==> config.mk <==
export PLATFORM = ihp-sg13g2
export DESIGN_NAME = bus_datapath_seq
export DESIGN_NICKNAME = d
export VERILOG_FILES = /design/src/rtl/datapath_pkg.sv /design/src/rtl/seq_muldiv.sv /design/src/rtl/bus_datapath_seq.sv
export SDC_FILE = /design/constraint.sdc
export NUM_CORES = 2
export LEC_CHECK = 0
export ABC_AREA = 1
export BUFFER_PORTS_ARGS = -buffer_cell sg13g2_buf_2
export CAP_MARGIN = 20
export CELL_PAD_IN_SITES_DETAIL_PLACEMENT = 2
export CELL_PAD_IN_SITES_GLOBAL_PLACEMENT = 2
export CORE_MARGIN = 30
export CORE_UTILIZATION = 43
export CTS_CLUSTER_SIZE = 5
export DETAILED_ROUTE_END_ITERATION = 7
export GPL_ROUTABILITY_DRIVEN = 0
export PLACE_DENSITY_LB_ADDON = 0.1
export SYNTH_ARGS = -nofsm -noshare
export SYNTH_HDL_FRONTEND = slang
export SYNTH_SLANG_ARGS = --single-unit
export TNS_END_PERCENT = 50
==> constraint.sdc <==
create_clock -name clk -period 8.4 [get_ports clk]
set_input_delay 1.68 -clock clk [delete_from_list [all_inputs] [get_ports clk]]
set_output_delay 1.68 -clock clk [all_outputs]
set_load 0.005 [all_outputs]
==> src/rtl/datapath_pkg.sv <==
// Shared definitions for the sequential bus datapath: opcodes, FSM states
// and default sizing.
package datapath_pkg;
   localparam int DEF_WIDTH = 32;
   localparam int DEF_NREGS = 16;

   typedef enum logic [2:0] {
      OP_ADD = 3'd0,
      OP_SUB = 3'd1,
      OP_AND = 3'd2,
      OP_OR  = 3'd3,
      OP_SHL = 3'd4,
      OP_SHR = 3'd5,
      OP_MUL = 3'd6,
      OP_DIV = 3'd7
   } op_t;

   typedef enum logic [1:0] {
      IDLE  = 2'd0,
      LOADY = 2'd1,
      EXEC  = 2'd2,
      WRITE = 2'd3
   } state_t;
endpackage

==> src/rtl/seq_muldiv.sv <==
// Iterative unsigned shift-add multiplier / restoring divider, one bit per
// cycle for WIDTH cycles. hi/lo present the result of the step in progress.
module seq_muldiv
   import datapath_pkg::*;
#(
   parameter int WIDTH = DEF_WIDTH
) (
   input  logic             clk,
   input  logic             clr,
   input  logic             go,
   input  logic             div,
   input  logic [WIDTH-1:0] a,
   input  logic [WIDTH-1:0] b,
   output logic             ready,
   output logic [WIDTH-1:0] hi,
   output logic [WIDTH-1:0] lo
);
   localparam int CW = $clog2(WIDTH + 1);

   logic [CW-1:0]    cnt;
   logic [WIDTH-1:0] acc, qm, opnd;
   logic             is_div;
   logic [WIDTH:0]   sum, trial;

   // acc: partial product high half / partial remainder; qm: multiplier / quotient
   always_comb begin
      sum   = {1'b0, acc} + (qm[0] ? {1'b0, opnd} : '0);
      trial = {acc, qm[WIDTH-1]};
      hi    = sum[WIDTH:1];
      lo    = {sum[0], qm[WIDTH-1:1]};
      if (is_div) begin
         if (trial >= {1'b0, opnd}) begin
            hi = trial[WIDTH-1:0] - opnd;
            lo = {qm[WIDTH-2:0], 1'b1};
         end else begin
            hi = trial[WIDTH-1:0];
            lo = {qm[WIDTH-2:0], 1'b0};
         end
      end
   end

   // ready marks the last step so the caller can latch hi/lo on that edge
   assign ready = (cnt == CW'(1));

   always_ff @(posedge clk or negedge clr) begin
      if (!clr) begin
         cnt    <= '0;
         acc    <= '0;
         qm     <= '0;
         opnd   <= '0;
         is_div <= 1'b0;
      end else if (go) begin
         cnt    <= CW'(WIDTH);
         acc    <= '0;
         qm     <= a;
         opnd   <= b;
         is_div <= div;
      end else if (cnt != '0) begin
         cnt <= cnt - CW'(1);
         acc <= hi;
         qm  <= lo;
      end
   end
endmodule

==> src/rtl/bus_datapath_seq.sv <==
// Register file + Y/Z bus datapath driven by a four-state sequencer;
// MUL/DIV are delegated to the iterative seq_muldiv engine.
module bus_datapath_seq
   import datapath_pkg::*;
#(
   parameter int WIDTH   = DEF_WIDTH,
   parameter int NREGS   = DEF_NREGS,
   parameter bit R0_ZERO = 1'b1,
   localparam int AW     = $clog2(NREGS),
   localparam int SW     = $clog2(WIDTH)
) (
   input  logic             clk,
   input  logic             clr,
   input  logic             start,
   input  logic [2:0]       op,
   input  logic [AW-1:0]    ra,
   input  logic [AW-1:0]    rb,
   input  logic [AW-1:0]    rc,
   input  logic             load_en,
   input  logic [WIDTH-1:0] load_data,
   input  logic [AW-1:0]    dbg_sel,
   output logic [WIDTH-1:0] dbg_data,
   output logic             busy,
   output logic             done,
   output logic             err,
   output logic [WIDTH-1:0] hi,
   output logic [WIDTH-1:0] lo
);
   state_t           state, state_nx;
   op_t              op_q;
   logic [AW-1:0]    ra_q, rb_q, rc_q;
   logic [WIDTH-1:0] regs [NREGS];
   logic [WIDTH-1:0] y, zhi, zlo, hi_r, lo_r;
   logic [WIDTH-1:0] b_val, c_val, alu_hi, alu_lo, md_hi, md_lo;
   logic             done_r, err_r, is_iter, div0, go, md_ready;

   assign b_val    = (R0_ZERO && rb_q == '0) ? '0 : regs[rb_q];
   assign c_val    = (R0_ZERO && rc_q == '0) ? '0 : regs[rc_q];
   assign dbg_data = (R0_ZERO && dbg_sel == '0) ? '0 : regs[dbg_sel];

   assign is_iter = (op_q == OP_MUL) || (op_q == OP_DIV);
   assign div0    = (op_q == OP_DIV) && (c_val == '0);
   // engine loads in LOADY from the same source Y receives, so EXEC spends exactly WIDTH cycles
   assign go      = (state == LOADY) && is_iter && !div0;

   seq_muldiv #(.WIDTH(WIDTH)) u_muldiv (
      .clk   (clk),
      .clr   (clr),
      .go    (go),
      .div   (op_q == OP_DIV),
      .a     (b_val),
      .b     (c_val),
      .ready (md_ready),
      .hi    (md_hi),
      .lo    (md_lo)
   );

   always_comb begin
      state_nx = state;
      unique case (state)
         IDLE:    if (start) state_nx = LOADY;
         LOADY:   state_nx = EXEC;
         EXEC:    if (!is_iter || div0 || md_ready) state_nx = WRITE;
         WRITE:   state_nx = IDLE;
         default: state_nx = IDLE;
      endcase
   end

   always_comb begin
      alu_hi = '0;
      alu_lo = '0;
      case (op_q)
         OP_ADD: alu_lo = y + c_val;
         OP_SUB: alu_lo = y - c_val;
         OP_AND: alu_lo = y & c_val;
         OP_OR:  alu_lo = y | c_val;
         OP_SHL: alu_lo = y << c_val[SW-1:0];
         OP_SHR: alu_lo = y >> c_val[SW-1:0];
         default: begin
            if (div0) begin
               alu_hi = y;
               alu_lo = '1;
            end else begin
               alu_hi = md_hi;
               alu_lo = md_lo;
            end
         end
      endcase
   end

   always_ff @(posedge clk or negedge clr) begin
      if (!clr) state <= IDLE;
      else      state <= state_nx;
   end

   always_ff @(posedge clk or negedge clr) begin
      if (!clr) begin
         for (int i = 0; i < NREGS; i++) regs[i] <= '0;
         op_q   <= OP_ADD;
         ra_q   <= '0;
         rb_q   <= '0;
         rc_q   <= '0;
         y      <= '0;
         zhi    <= '0;
         zlo    <= '0;
         hi_r   <= '0;
         lo_r   <= '0;
         done_r <= 1'b0;
         err_r  <= 1'b0;
      end else begin
         done_r <= 1'b0;
         err_r  <= 1'b0;
         case (state)
            IDLE: begin
               // a simultaneous load is dropped in favour of start
               if (start) begin
                  op_q <= op_t'(op);
                  ra_q <= ra;
                  rb_q <= rb;
                  rc_q <= rc;
               end else if (load_en && !(R0_ZERO && ra == '0)) begin
                  regs[ra] <= load_data;
               end
            end
            LOADY: y <= b_val;
            EXEC: begin
               if (state_nx == WRITE) begin
                  zhi <= alu_hi;
                  zlo <= alu_lo;
               end
            end
            WRITE: begin
               if (!(R0_ZERO && ra_q == '0)) regs[ra_q] <= zlo;
               if (is_iter) begin
                  hi_r <= zhi;
                  lo_r <= zlo;
               end
               done_r <= 1'b1;
               err_r  <= div0;
            end
            default: ;
         endcase
      end
   end

   assign busy = (state != IDLE);
   assign done = done_r;
   assign err  = err_r;
   assign hi   = hi_r;
   assign lo   = lo_r;
endmodule

==> ihp-sg13g2_excerpts/config.mk <==
# From ihp-sg13g2/config.mk (excerpt)
# A value set with ?= is a default, which the design's own settings replace.
export DONT_USE_CELLS += \
sg13g2_lgcp_1 \
sg13g2_sighold \
sg13g2_slgcp_1 \
sg13g2_dfrbp_2
export IO_PLACER_V ?= Metal2
export IO_PLACER_H ?= Metal3
export MIN_ROUTING_LAYER    ?= Metal2
export MAX_ROUTING_LAYER    ?= Metal5
==> ihp-sg13g2_excerpts/tech.lef <==
# From ihp-sg13g2/lef/sg13g2_tech.lef (excerpt)
LAYER Metal2
  TYPE ROUTING ;
  DIRECTION VERTICAL ;
  PITCH 0.48 ;
  WIDTH 0.20 ;
END Metal2
LAYER Metal3
  TYPE ROUTING ;
  DIRECTION HORIZONTAL ;
  PITCH 0.42 ;
  WIDTH 0.20 ;
END Metal3
LAYER Metal4
  TYPE ROUTING ;
  DIRECTION VERTICAL ;
  PITCH 0.48 ;
  WIDTH 0.20 ;
END Metal4
LAYER Metal5
  TYPE ROUTING ;
  DIRECTION HORIZONTAL ;
  PITCH 0.42 ;
  WIDTH 0.20 ;
END Metal5
# From ihp-sg13g2/lef/sg13g2_stdcell.lef (excerpt)
SITE CoreSite
  CLASS CORE ;
  SIZE 0.48 BY 3.78 ;
END CoreSite
==> ihp-sg13g2_excerpts/setRC.tcl <==
# From ihp-sg13g2/setRC.tcl (excerpt)
# Resistance in kohm and capacitance in pF, per um of wire. Final timing uses extracted values instead.
set_layer_rc -layer Metal2 -resistance 2.53519E-03 -capacitance 1.69121E-04
set_layer_rc -layer Metal3 -resistance 1.54329E-03 -capacitance 1.82832E-04
set_layer_rc -layer Metal4 -resistance 6.31424E-04 -capacitance 1.66454E-04
set_layer_rc -layer Metal5 -resistance 6.84051E-04 -capacitance 8.57431E-05
set_wire_rc -signal -resistance 2.07259E-03 -capacitance 1.73072E-04
set_wire_rc -clock -resistance 2.48603E-03 -capacitance 1.44812E-04
==> ihp-sg13g2_excerpts/cells.lib <==
/* Excerpt of the cell library that the flow read, with its values unchanged. Cells: for some kinds
   of gate, the type with the most total area after synthesis. Some cells of the worst setup path
   after layout are included. Delay tables are given for some arcs of that path, cut to the rows and
   columns near its slews and loads. Where several tables fit an arc's edges, the slowest sets its
   delay; tables that set no delay on this path are left out. Everything else is left out. */
/* ihp-sg13g2/lib/sg13g2_stdcell_typ_1p20V_25C.lib */
library (sg13g2_stdcell_typ_1p20V_25C) {
  delay_model : table_lookup;
  capacitive_load_unit (1,pf);
  leakage_power_unit : "1pW";
  time_unit : "1ns";
  voltage_unit : "1V";
  nom_temperature : 25;
  nom_voltage : 1.2;
  operating_conditions (sg13g2_stdcell_typ_1p20V_25C) {
    process : 1;
    temperature : 25;
    voltage : 1.2;
  }
  lu_table_template (TIMING_DELAY_7x7ds1) {
    variable_1 : input_net_transition;
    variable_2 : total_output_net_capacitance;
  }
  cell (sg13g2_a21oi_1) {
    area : 9.072;
    cell_leakage_power : 114.477;
    pin (Y) {
      direction : "output";
      function : "!((A1*A2)+B1)";
      timing () {
        related_pin : "B1";
        timing_sense : negative_unate;
        timing_type : combinational;
        when : "(A1 * !A2)";
        cell_fall (TIMING_DELAY_7x7ds1) {
          index_1 ("0.0186, 0.0966, 0.174");
          index_2 ("0.001, 0.0234, 0.039");
          values ( \
            "0.0222611, 0.0743531, 0.10908", \
            "0.0440485, 0.120523, 0.158282", \
            "0.0556424, 0.155019, 0.199287" \
          );
        }
      }
    }
    pin (A1) {
      direction : "input";
      capacitance : 0.00301392;
      rise_capacitance : 0.00298592;
      fall_capacitance : 0.00304192;
    }
    pin (A2) {
      direction : "input";
      capacitance : 0.00304949;
      rise_capacitance : 0.00309582;
      fall_capacitance : 0.00300316;
    }
    pin (B1) {
      direction : "input";
      capacitance : 0.00287829;
      rise_capacitance : 0.0029488;
      fall_capacitance : 0.00280779;
    }
  }
  cell (sg13g2_dfrbpq_1) {
    area : 48.9888;
    cell_leakage_power : 510.516;
    pin (Q) {
      direction : "output";
      function : "IQ";
      timing () {
        related_pin : "CLK";
        timing_sense : non_unate;
        timing_type : rising_edge;
        cell_rise (TIMING_DELAY_7x7ds1) {
          index_1 ("0.0186, 0.0966, 0.174");
          index_2 ("0.039, 0.0648, 0.108, 0.18");
          values ( \
            "0.264872, 0.336742, 0.456284, 0.655461", \
            "0.303134, 0.374646, 0.494267, 0.693571", \
            "0.328671, 0.400172, 0.519756, 0.718981" \
          );
        }
      }
    }
    pin (CLK) {
      direction : "input";
      capacitance : 0.00276968;
      rise_capacitance : 0.00296935;
      fall_capacitance : 0.00253673;
    }
    pin (D) {
      direction : "input";
      capacitance : 0.00141962;
      rise_capacitance : 0.00140953;
      fall_capacitance : 0.00142972;
    }
    pin (RESET_B) {
      direction : "input";
      capacitance : 0.00508666;
      rise_capacitance : 0.00509659;
      fall_capacitance : 0.00507838;
    }
    ff (IQ,IQN) {
      clear : "RESET_B'";
      clocked_on : "CLK";
      next_state : "D";
    }
  }
  cell (sg13g2_inv_4) {
    area : 10.8864;
    pin (Y) {
      direction : "output";
      function : "!(A)";
      timing () {
        related_pin : "A";
        timing_sense : negative_unate;
        timing_type : combinational;
        cell_rise (TIMING_DELAY_7x7ds1) {
          index_1 ("0.0966, 0.174");
          index_2 ("0.001, 0.0936, 0.156");
          values ( \
            "0.031066, 0.126824, 0.17191", \
            "0.0379709, 0.16034, 0.210845" \
          );
        }
      }
    }
    pin (A) {
      direction : "input";
      capacitance : 0.0112211;
      rise_capacitance : 0.0114223;
      fall_capacitance : 0.0110198;
    }
  }
  cell (sg13g2_nand2_1) {
    area : 7.2576;
    cell_leakage_power : 81.2456;
    pin (Y) {
      direction : "output";
      function : "!(A*B)";
    }
    pin (A) {
      direction : "input";
      capacitance : 0.00288593;
      rise_capacitance : 0.00292764;
      fall_capacitance : 0.00284422;
    }
    pin (B) {
      direction : "input";
      capacitance : 0.00297812;
      rise_capacitance : 0.00309603;
      fall_capacitance : 0.0028602;
    }
  }
  cell (sg13g2_nand3_1) {
    area : 9.072;
    pin (Y) {
      direction : "output";
      function : "!(A*B*C)";
      timing () {
        related_pin : "A";
        timing_sense : negative_unate;
        timing_type : combinational;
        cell_rise (TIMING_DELAY_7x7ds1) {
          index_1 ("0.0966, 0.174, 0.3294");
          index_2 ("0.001, 0.0234");
          values ( \
            "0.0492942, 0.132368", \
            "0.0610425, 0.166523", \
            "0.0764684, 0.219743" \
          );
        }
      }
    }
    pin (A) {
      direction : "input";
      capacitance : 0.00287977;
      rise_capacitance : 0.00291574;
      fall_capacitance : 0.0028438;
    }
    pin (B) {
      direction : "input";
      capacitance : 0.00300949;
      rise_capacitance : 0.00311491;
      fall_capacitance : 0.00290407;
    }
    pin (C) {
      direction : "input";
      capacitance : 0.00297917;
      rise_capacitance : 0.00310025;
      fall_capacitance : 0.00285809;
    }
  }
  cell (sg13g2_o21ai_1) {
    area : 9.072;
    cell_leakage_power : 126.64;
    pin (Y) {
      direction : "output";
      function : "!((A1+A2)*B1)";
    }
    pin (A1) {
      direction : "input";
      capacitance : 0.00337155;
      rise_capacitance : 0.00346418;
      fall_capacitance : 0.00327892;
    }
    pin (A2) {
      direction : "input";
      capacitance : 0.0033406;
      rise_capacitance : 0.00352754;
      fall_capacitance : 0.00315366;
    }
    pin (B1) {
      direction : "input";
      capacitance : 0.00320963;
      rise_capacitance : 0.00329962;
      fall_capacitance : 0.00311964;
    }
  }
}
== Word level (Yosys, flattened, before mapping) ==
Cells that the tools add are included.
Storage, ports and cells
  ROM bits: 0
  output and inout port bits: 99
  logic and storage cells: 141
  RAM bits: 0
  latch bits: 0
  memories: 0
  bits of input ports: 55
  bits in registers: 794
Operators by class
  $add $sub $neg: 5
  muxes and demuxes: 42
  equality and inequality tests: 15
  multiply operators: 0
  $lt $le $gt $ge: 8
  bitwise logic cells: 7
  reductions and logical operators: 29
  divide/modulo/power cells: 0
  shift-type cells: 2
Operator list (number)
  two-way mux 512 bit: 3
  bitwise mux 512 bit: 2
  case mux 512 bit (2 select lines): 1
  two-way mux 32 bit: 22
  binary-select mux 32 bit (select 4 bit): 3
  demux 32 bit (select 4 bit): 2
  case mux 32 bit (6 select lines): 1
  subtractor 32 bit: 2
  adder 32 x 33 -> 33 bit: 1
  greater-or-equal comparator 33 x 32 -> 1 bit: 1
  adder 32 bit: 1
  bitwise AND 32 bit: 1
  logical NOT 32 bit: 1
  OR 32 bit: 1
  left shift 32 x 5 -> 32 bit: 1
  >> shifter 32 x 5 -> 32 bit: 1
  greater-or-equal comparator 5 bit, second input constant: 5
  NOT 4 -> 5 bit: 5
  logical NOT 4 bit: 5
  == test 3 bit, second input constant: 4
  two-way mux 6 bit: 2
  less-than comparator 5 x 1 -> 1 bit, second input constant: 2
  case mux 2 bit (4 select lines): 1
  == test 2 bit, second input constant: 3
  18 further kinds: 37

== Depth between registers and ports, before layout ==
  depth in word-level cells: 13
  mapped depth: 48
  mapped depth without buffers: 44

== By module ==
Synthesis repeated with hierarchy kept, for this count alone.
Second synthesis, totals
  cells, all modules: 8381
  area, all modules: 104389.5 um2
By module, submodules not included
  bus_datapath_seq: cells an instance 7163, area each 89654.9 um2, times used 1, sequential area each 32283.6 um2
  seq_muldiv: cells an instance 1218, area each 14734.6 um2, times used 1, sequential area each 5045.8 um2

== Least setup slack after synthesis ==
No wires, ideal clock.
  path kind: in2out
  start: input dbg_sel[1]
  end: output dbg_data[11]
  data required time: 6720 ps
  buffers on the path: 3
  stages on the path: 8
  slack: 4245 ps
  arrival time: 2475 ps
  path through: buf_1 nor2_1 buf_1 buf_1 a22oi_1 a21oi_1 nor2_1 nand2_1
Between the ends
  word-level cells in the longest chain between the ends: 5
  elaborated cells between the ends (all ways): 6
  classes of those cells: mux: 4; bitwise: 1; reduce/logical: 1
RTL lines
  from (decl): line bus_datapath_seq.sv:21  | input logic [AW-1:0] dbg_sel,
  NOT 4 -> 5 bit (implied by the code): line bus_datapath_seq.sv:39  | assign dbg_data = (R0_ZERO && dbg_sel == '0) ? '0 : regs[dbg_sel];
  binary-select mux 32 bit (select 4 bit): line bus_datapath_seq.sv:39
  two-way mux 32 bit (implied by the code) (2 in a row): line bus_datapath_seq.sv:39
  two-way mux 32 bit *: line bus_datapath_seq.sv:39
  to (decl): line bus_datapath_seq.sv:22  | output logic [WIDTH-1:0] dbg_data,
Mark *: on every way between the ends. The rest lies on a longest branch, timed or not. The select of a mux whose other input is x is not followed.

== Worst setup path in the final report ==
  start: register rc_q[0]
  end: register zlo[2]
Between the ends
  word-level cells in the longest chain between the ends: 13
  elaborated cells between the ends (all ways): 22
  classes of those cells: add/sub: 2; eq/ne: 1; shift: 2; mux: 8; bitwise: 3; reduce/logical: 6
RTL lines
  from (decl): line bus_datapath_seq.sv:31  | logic [AW-1:0] ra_q, rb_q, rc_q;
  from (signal assigned): line bus_datapath_seq.sv:120  | rc_q <= rc;
  NOT 4 -> 5 bit (implied by the code): line bus_datapath_seq.sv:38  | assign c_val = (R0_ZERO && rc_q == '0) ? '0 : regs[rc_q];
  binary-select mux 32 bit (select 4 bit): line bus_datapath_seq.sv:38
  two-way mux 32 bit (implied by the code) (2 in a row): line bus_datapath_seq.sv:38
  two-way mux 32 bit *: line bus_datapath_seq.sv:38
  parallel branches: the longest is 8 deep, another holds subtractor 32 bit
  to (signal assigned): line bus_datapath_seq.sv:129  | zlo <= alu_lo;
  to (decl): line bus_datapath_seq.sv:33  | logic [WIDTH-1:0] y, zhi, zlo, hi_r, lo_r;
Every way passes the cells marked *. The select of a mux whose other input is x is not followed.
A chain may end at the register's enable or synchronous reset.

== Use of the excerpt's cells after synthesis ==
Cells by type
  dfrbpq_1: number 762, area of all instances 37329.5 um2
  o21ai_1: number 1351, area of all instances 12256.3 um2
  nand2_1: number 1411, area of all instances 10240.5 um2
  a21oi_1: number 1091, area of all instances 9897.6 um2
  nand3_1: number 319, area of all instances 2894.0 um2
  inv_4: number 3, area of all instances 32.7 um2
  types not in the excerpt (30): number 3360, area of all instances 29766.4 um2
  all cells: number 8297, area of all instances 102416.8 um2

== Cell delays on the worst setup path of the routed design ==
With extracted wires. A load is pins plus wire; the timer also models wire resistance, so a delay can differ from the table's value at that load.
Launch
  path kind: reg2reg
  clock arrival at the launching flip-flop: 0.4350 ns
Arcs
  dfrbpq_1: timing arc CLK -> Q, transitions rise -> rise, wire delay to the input 0.0000 ns, slew at the input 0.0219 ns, fanout 8, load capacitance 0.0842 pF, arc delay 0.3901 ns
  buf_1: timing arc A -> X, transitions rise -> rise, wire delay to the input 0.0042 ns, slew at the input 0.3435 ns, fanout 6, load capacitance 0.0540 pF, arc delay 0.2884 ns
  buf_1: timing arc A -> X, transitions rise -> rise, wire delay to the input 0.0030 ns, slew at the input 0.2255 ns, fanout 8, load capacitance 0.0448 pF, arc delay 0.2404 ns
  buf_1: timing arc A -> X, transitions rise -> rise, wire delay to the input 0.0005 ns, slew at the input 0.1878 ns, fanout 8, load capacitance 0.0501 pF, arc delay 0.2469 ns
  buf_1: timing arc A -> X, transitions rise -> rise, wire delay to the input 0.0026 ns, slew at the input 0.2092 ns, fanout 8, load capacitance 0.0379 pF, arc delay 0.2182 ns
  buf_1: timing arc A -> X, transitions rise -> rise, wire delay to the input 0.0003 ns, slew at the input 0.1605 ns, fanout 8, load capacitance 0.0404 pF, arc delay 0.2140 ns
  a21oi_1: timing arc B1 -> Y, transitions rise -> fall, wire delay to the input 0.0009 ns, slew at the input 0.1702 ns, fanout 1, load capacitance 0.0039 pF, arc delay 0.0678 ns
  o21ai_1: timing arc B1 -> Y, transitions fall -> rise, wire delay to the input 0.0000 ns, slew at the input 0.0679 ns, fanout 1, load capacitance 0.0079 pF, arc delay 0.0688 ns
  nand3_1: timing arc B -> Y, transitions rise -> fall, wire delay to the input 0.0001 ns, slew at the input 0.1171 ns, fanout 1, load capacitance 0.0077 pF, arc delay 0.1277 ns
  nand3_1: timing arc A -> Y, transitions fall -> rise, wire delay to the input 0.0001 ns, slew at the input 0.1096 ns, fanout 1, load capacitance 0.0091 pF, arc delay 0.0825 ns
  nand2_1: timing arc A -> Y, transitions rise -> fall, wire delay to the input 0.0001 ns, slew at the input 0.1063 ns, fanout 7, load capacitance 0.0653 pF, arc delay 0.3402 ns
  nor2_2: timing arc B -> Y, transitions fall -> rise, wire delay to the input 0.0035 ns, slew at the input 0.3718 ns, fanout 3, load capacitance 0.0132 pF, arc delay 0.1520 ns
  [... 18 more ...]
  nor2_2: timing arc B -> Y, transitions fall -> rise, wire delay to the input 0.0001 ns, slew at the input 0.0511 ns, fanout 4, load capacitance 0.0186 pF, arc delay 0.0977 ns
  nand2_2: timing arc A -> Y, transitions rise -> fall, wire delay to the input 0.0002 ns, slew at the input 0.1055 ns, fanout 4, load capacitance 0.0248 pF, arc delay 0.1144 ns
  inv_4: timing arc A -> Y, transitions fall -> rise, wire delay to the input 0.0004 ns, slew at the input 0.1022 ns, fanout 2, load capacitance 0.0070 pF, arc delay 0.0379 ns
  buf_1: timing arc A -> X, transitions rise -> rise, wire delay to the input 0.0000 ns, slew at the input 0.0296 ns, fanout 8, load capacitance 0.0697 pF, arc delay 0.2476 ns
  buf_1: timing arc A -> X, transitions rise -> rise, wire delay to the input 0.0010 ns, slew at the input 0.2875 ns, fanout 8, load capacitance 0.0394 pF, arc delay 0.2383 ns
  buf_1: timing arc A -> X, transitions rise -> rise, wire delay to the input 0.0006 ns, slew at the input 0.1663 ns, fanout 6, load capacitance 0.0564 pF, arc delay 0.2591 ns
  buf_1: timing arc A -> X, transitions rise -> rise, wire delay to the input 0.0035 ns, slew at the input 0.2345 ns, fanout 8, load capacitance 0.0352 pF, arc delay 0.2159 ns
  buf_1: timing arc A -> X, transitions rise -> rise, wire delay to the input 0.0003 ns, slew at the input 0.1499 ns, fanout 7, load capacitance 0.0396 pF, arc delay 0.2088 ns
  buf_1: timing arc A -> X, transitions rise -> rise, wire delay to the input 0.0012 ns, slew at the input 0.1668 ns, fanout 8, load capacitance 0.0401 pF, arc delay 0.2152 ns
  o21ai_1: timing arc A2 -> Y, transitions rise -> fall, wire delay to the input 0.0001 ns, slew at the input 0.1690 ns, fanout 1, load capacitance 0.0036 pF, arc delay 0.0887 ns
  a21o_1: timing arc A2 -> X, transitions fall -> fall, wire delay to the input 0.0000 ns, slew at the input 0.0689 ns, fanout 1, load capacitance 0.0051 pF, arc delay 0.1327 ns
  o21ai_1: timing arc B1 -> Y, transitions fall -> rise, wire delay to the input 0.0000 ns, slew at the input 0.0351 ns, fanout 1, load capacitance 0.0034 pF, arc delay 0.0400 ns
At the end point
  arrival time: 7.3134 ns
  data required time: 8.6940 ns
  slack: 1.3806 ns

==> results.py <==
metrics = {
    "clock_tree": {
        "clock_sinks": 762,
        "path_clk_slew_ns": 0.02,
        "clock_path_buffers": 4,
        "postCtsHoldBufs": 0,
        "cts_buffers": 202,
        "clk_root_buffer_cell": "buf_16",
        "clock_latency_ns": 0.44,
        "cts_tree": "done",
        "cts_resized": 0,
        "cts-htree-levels": 5,
        "postCtsSetupRepairBufs": 0,
    },
    "global_route": {
        "grt_max_degree": 17,
        "gr-usage-all-layers_pct": 17.25,
        "grt_pass1_wl_um": 582800,
        "grt_pass1_vias": 65360,
        "grt-ovfl-total": 0,
        "grt_antenna_before_repair": 5,
    },
    "synthesis": {
        "ys_top_cells_by_area": "dfrbpq_1 (36%), o21ai_1 (12%), nand2_1 (10%), a21oi_1 (9.7%), a22oi_1 (7.3%)",
        "netlist_area_sq_um": 102400,
        "syn_nets": 8352,
        "synth_cell_types": 36,
        "synth_top_area_share_pct": 36.45,
        "syn-instance-count": 8297,
        "synth_warnings": 1,
        "synth_area_leader_cell": "dfrbpq_1",
        "yosysMostFrequentCell": "nand2_1",
        "avgSynthCellArea_sq_um": 12.35,
        "ys_ff_latch": 762,
        "ys_top_cells_by_count": "nand2_1 (1411), o21ai_1 (1351), a21oi_1 (1091)",
        "synth.yosys.seq_area_share_pct": 36.45,
        "synthFlopType": "dfrbpq_1",
    },
    "sta": {
        "final_hold_viol_count": 0,
        "tightest_slew_ns": 1.121,
        "holdWs_ns": 0.2864,
        "rsz0062_at_grt": "false",
        "setup_viol": 0,
        "max_freq_mhz": 142.5,
        "maxSlewHeadroom_pct": 55.28,
        "fanout_violations": 1,
        "drv_slew": 0,
        "fin_crit_ns": 7.019,
        "skew_ns": 0.01865,
        "fin_tns_setup_ns": 0,
        "min_period_over_period_pct": 83.56,
        "worst_slack_ns": 1.381,
    },
    "worst_setup_path": {
        "crit_family": "simple AND/OR/NAND/NOR gates",
        "timing.rr.start": "rc_q[0]",
        "critPathCaptureType": "register",
        "crit_type": "reg -> reg",
        "critPathSlowestCell": "dfrbpq_1",
        "crit_top_cell": "buf_1",
        "crit_path_max_incr_delay_ns": 0.39,
        "worstPathArrival_ns": 7.31,
        "cp_num_buf_inv": 14,
        "path_max_fanout": 8,
        "reg2reg_slack_ns": 1.38,
        "required_ns": 8.69,
        "cp-start-kind": "register",
        "reg2reg_depth": 41,
        "timing.rr.end": "zlo[2]",
    },
    "drt": {
        "viasPerCell": 7.569,
        "drtIter0Drc": 5439,
        "ant_nets": 0,
        "wl_per_cell_um": 48.17,
        "vias": 65760,
        "drc": 0,
        "wirelength_metal2_um": 187100,
        "first_pass_iters": 5,
        "wl_um": 418400,
        "wl_metal3_um": 196100,
        "metal4_length_um": 33180,
    },
    "floorplanning": {
        "dieArea_sq_um": 300400,
        "taps": 0,
        "ios": 154,
        "die_w_um": 548.1,
        "coreArea_sq_um": 237800,
        "die_h_um": 548.1,
        "rows": 129,
        "start_util_pct": 43.08,
    },
    "placed_design": {
        "port_buffers": 153,
        "place_hpwl_um": 339000,
        "placed_area_sq_um": 102900,
        "place_ws_ns": 1.668,
    },
    "pwr": {
        "clkPwrFrac_pct": 23.6,
        "power.density_nw_per_um2": 195.9,
        "ir_drop_mv": 12.36,
        "seqPwrFrac_pct": 32.1,
        "combPwrFrac_pct": 44.3,
        "p_switching_mw": 9.380,
        "p_sw_share_pct": 42.60,
        "power_mw": 22.02,
        "power.leakage_nw": 8183,
        "p_int_mw": 12.63,
    },
    "run_status": {
        "violations": "max-fanout violations",
        "outcome": "complete, but fails checks",
    },
    "cells_and_area": {
        "drive_gt1_share_pct": 4.708,
        "fin_nets": 8736,
        "design_area_sq_um": 112400,
        "diodes": 0,
        "areaGrowthSynthToFinish_pct": 9.700,
    },
    "worst_hold_path": {
        "holdCritPathClass": "reg -> reg",
        "worst_hold_path.endpoint": "regs[154]",
        "hold_depth": 2,
        "min-delay-start": "regs[154]",
    },
    "flow_run": {
        "cap_violations": 0,
    },
}
cell families (layout without fill, tap and decap cells):
| kind of cell | after synthesis | count (layout) | synth area share [%] |
|---|---|---|---|
| compound gates | 3172 | 3172 | 29.47 |
| buf+inv | 1661 | 2051 | 11.91 |
| simple gates | 2532 | 2532 | 19.41 |
| flops | 762 | 762 | 36.45 |
| xor+xnor | 70 | 70 | 0.9921 |
| mux | 100 | 100 | 1.772 |
power by group through the flow:
stage	combinational, mW	sequential (mW)	clock (mW)
final	9.76	7.07	5.19
after global routing	10.5	7.15	5.31
after CTS	9.46	7.05	5.14
after detailed placement	9.38	7.07	0
after global placement	9.07	7.06	0
after floorplan	6.30	6.53	0
area by class of cell:
cell class	count	area, sq um
Fill cell	16200	125400
Multi-Input combinational cell	5874	52920
Sequential cell	762	37330
Clock buffer	210	9504
Timing Repair Buffer	1234	9235
Inverter	607	3395
sequential cells by signal (all words and copies together) (netlist names):
name	cells
state	2
zlo	32
err	1
u_muldiv.cnt	6
done	1
rc_q	4
u_muldiv.opnd	32
u_muldiv.acc	32
lo	32
y	32
regs	480
rb_q	4
op_q	3
hi	32
zhi	32
u_muldiv.is_div	1
u_muldiv.qm	32
ra_q	4
routing by layer:
layer	part of all wire (%)	track usage, %	up-vias
Metal2	45	38.51	32830
Metal5	0.49	0.1580	-
Metal4	7.9	2.043	152
Metal1	-	-	29550
Metal3	47	29.27	3221
worst min-delay path: stages (launching register included):
cell and delay, ns:
dfrbpq_1 0.17, nand2_1 0.04, o21ai_1 0.04
how the worst max path moves through the flow:
stage / from / to / slack (ns) / cells after the start
2_1_floorplan: dbg_sel[1] / dbg_data[11] / 4.25 / 8
3_3_place_gp: rc_q[0] / zlo[2] / 1.98 / 41
4_1_cts: rc_q[0] / zlo[2] / 1.61 / 41
3_5_place_dp: rc_q[0] / zlo[2] / 1.67 / 41
6_report: rc_q[0] / zlo[2] / 1.38 / 41
5_1_grt: rc_q[0] / zlo[4] / 1.0 / 42
placed cells by master (no fill, tap or decap), types with 59 or more instances in the layout:
cell type,synthesis,final
dfrbpq_1,762,762
nand2_1,1411,1411
mux2_1,100,100
a21oi_1,1091,1091
buf_16,8,209
nand2b_1,105,105
nor2b_1,59,59
buf_2,48,154
inv_1,593,593
nor2_1,456,456
nand3_1,319,319
o21ai_1,1351,1351
a22oi_1,689,689
buf_1,937,1080
per-stage QoR:
stage / instances / util, %
after global routing: 8687 / 47.26
after detailed placement: 8477 / 43.26
final: 8687 / 47.26
after floorplan: 8297 / -
after CTS: 8687 / 47.26
after global placement: 8477 / 43.26
No activity file was read; power rests on OpenSTA's default activity.
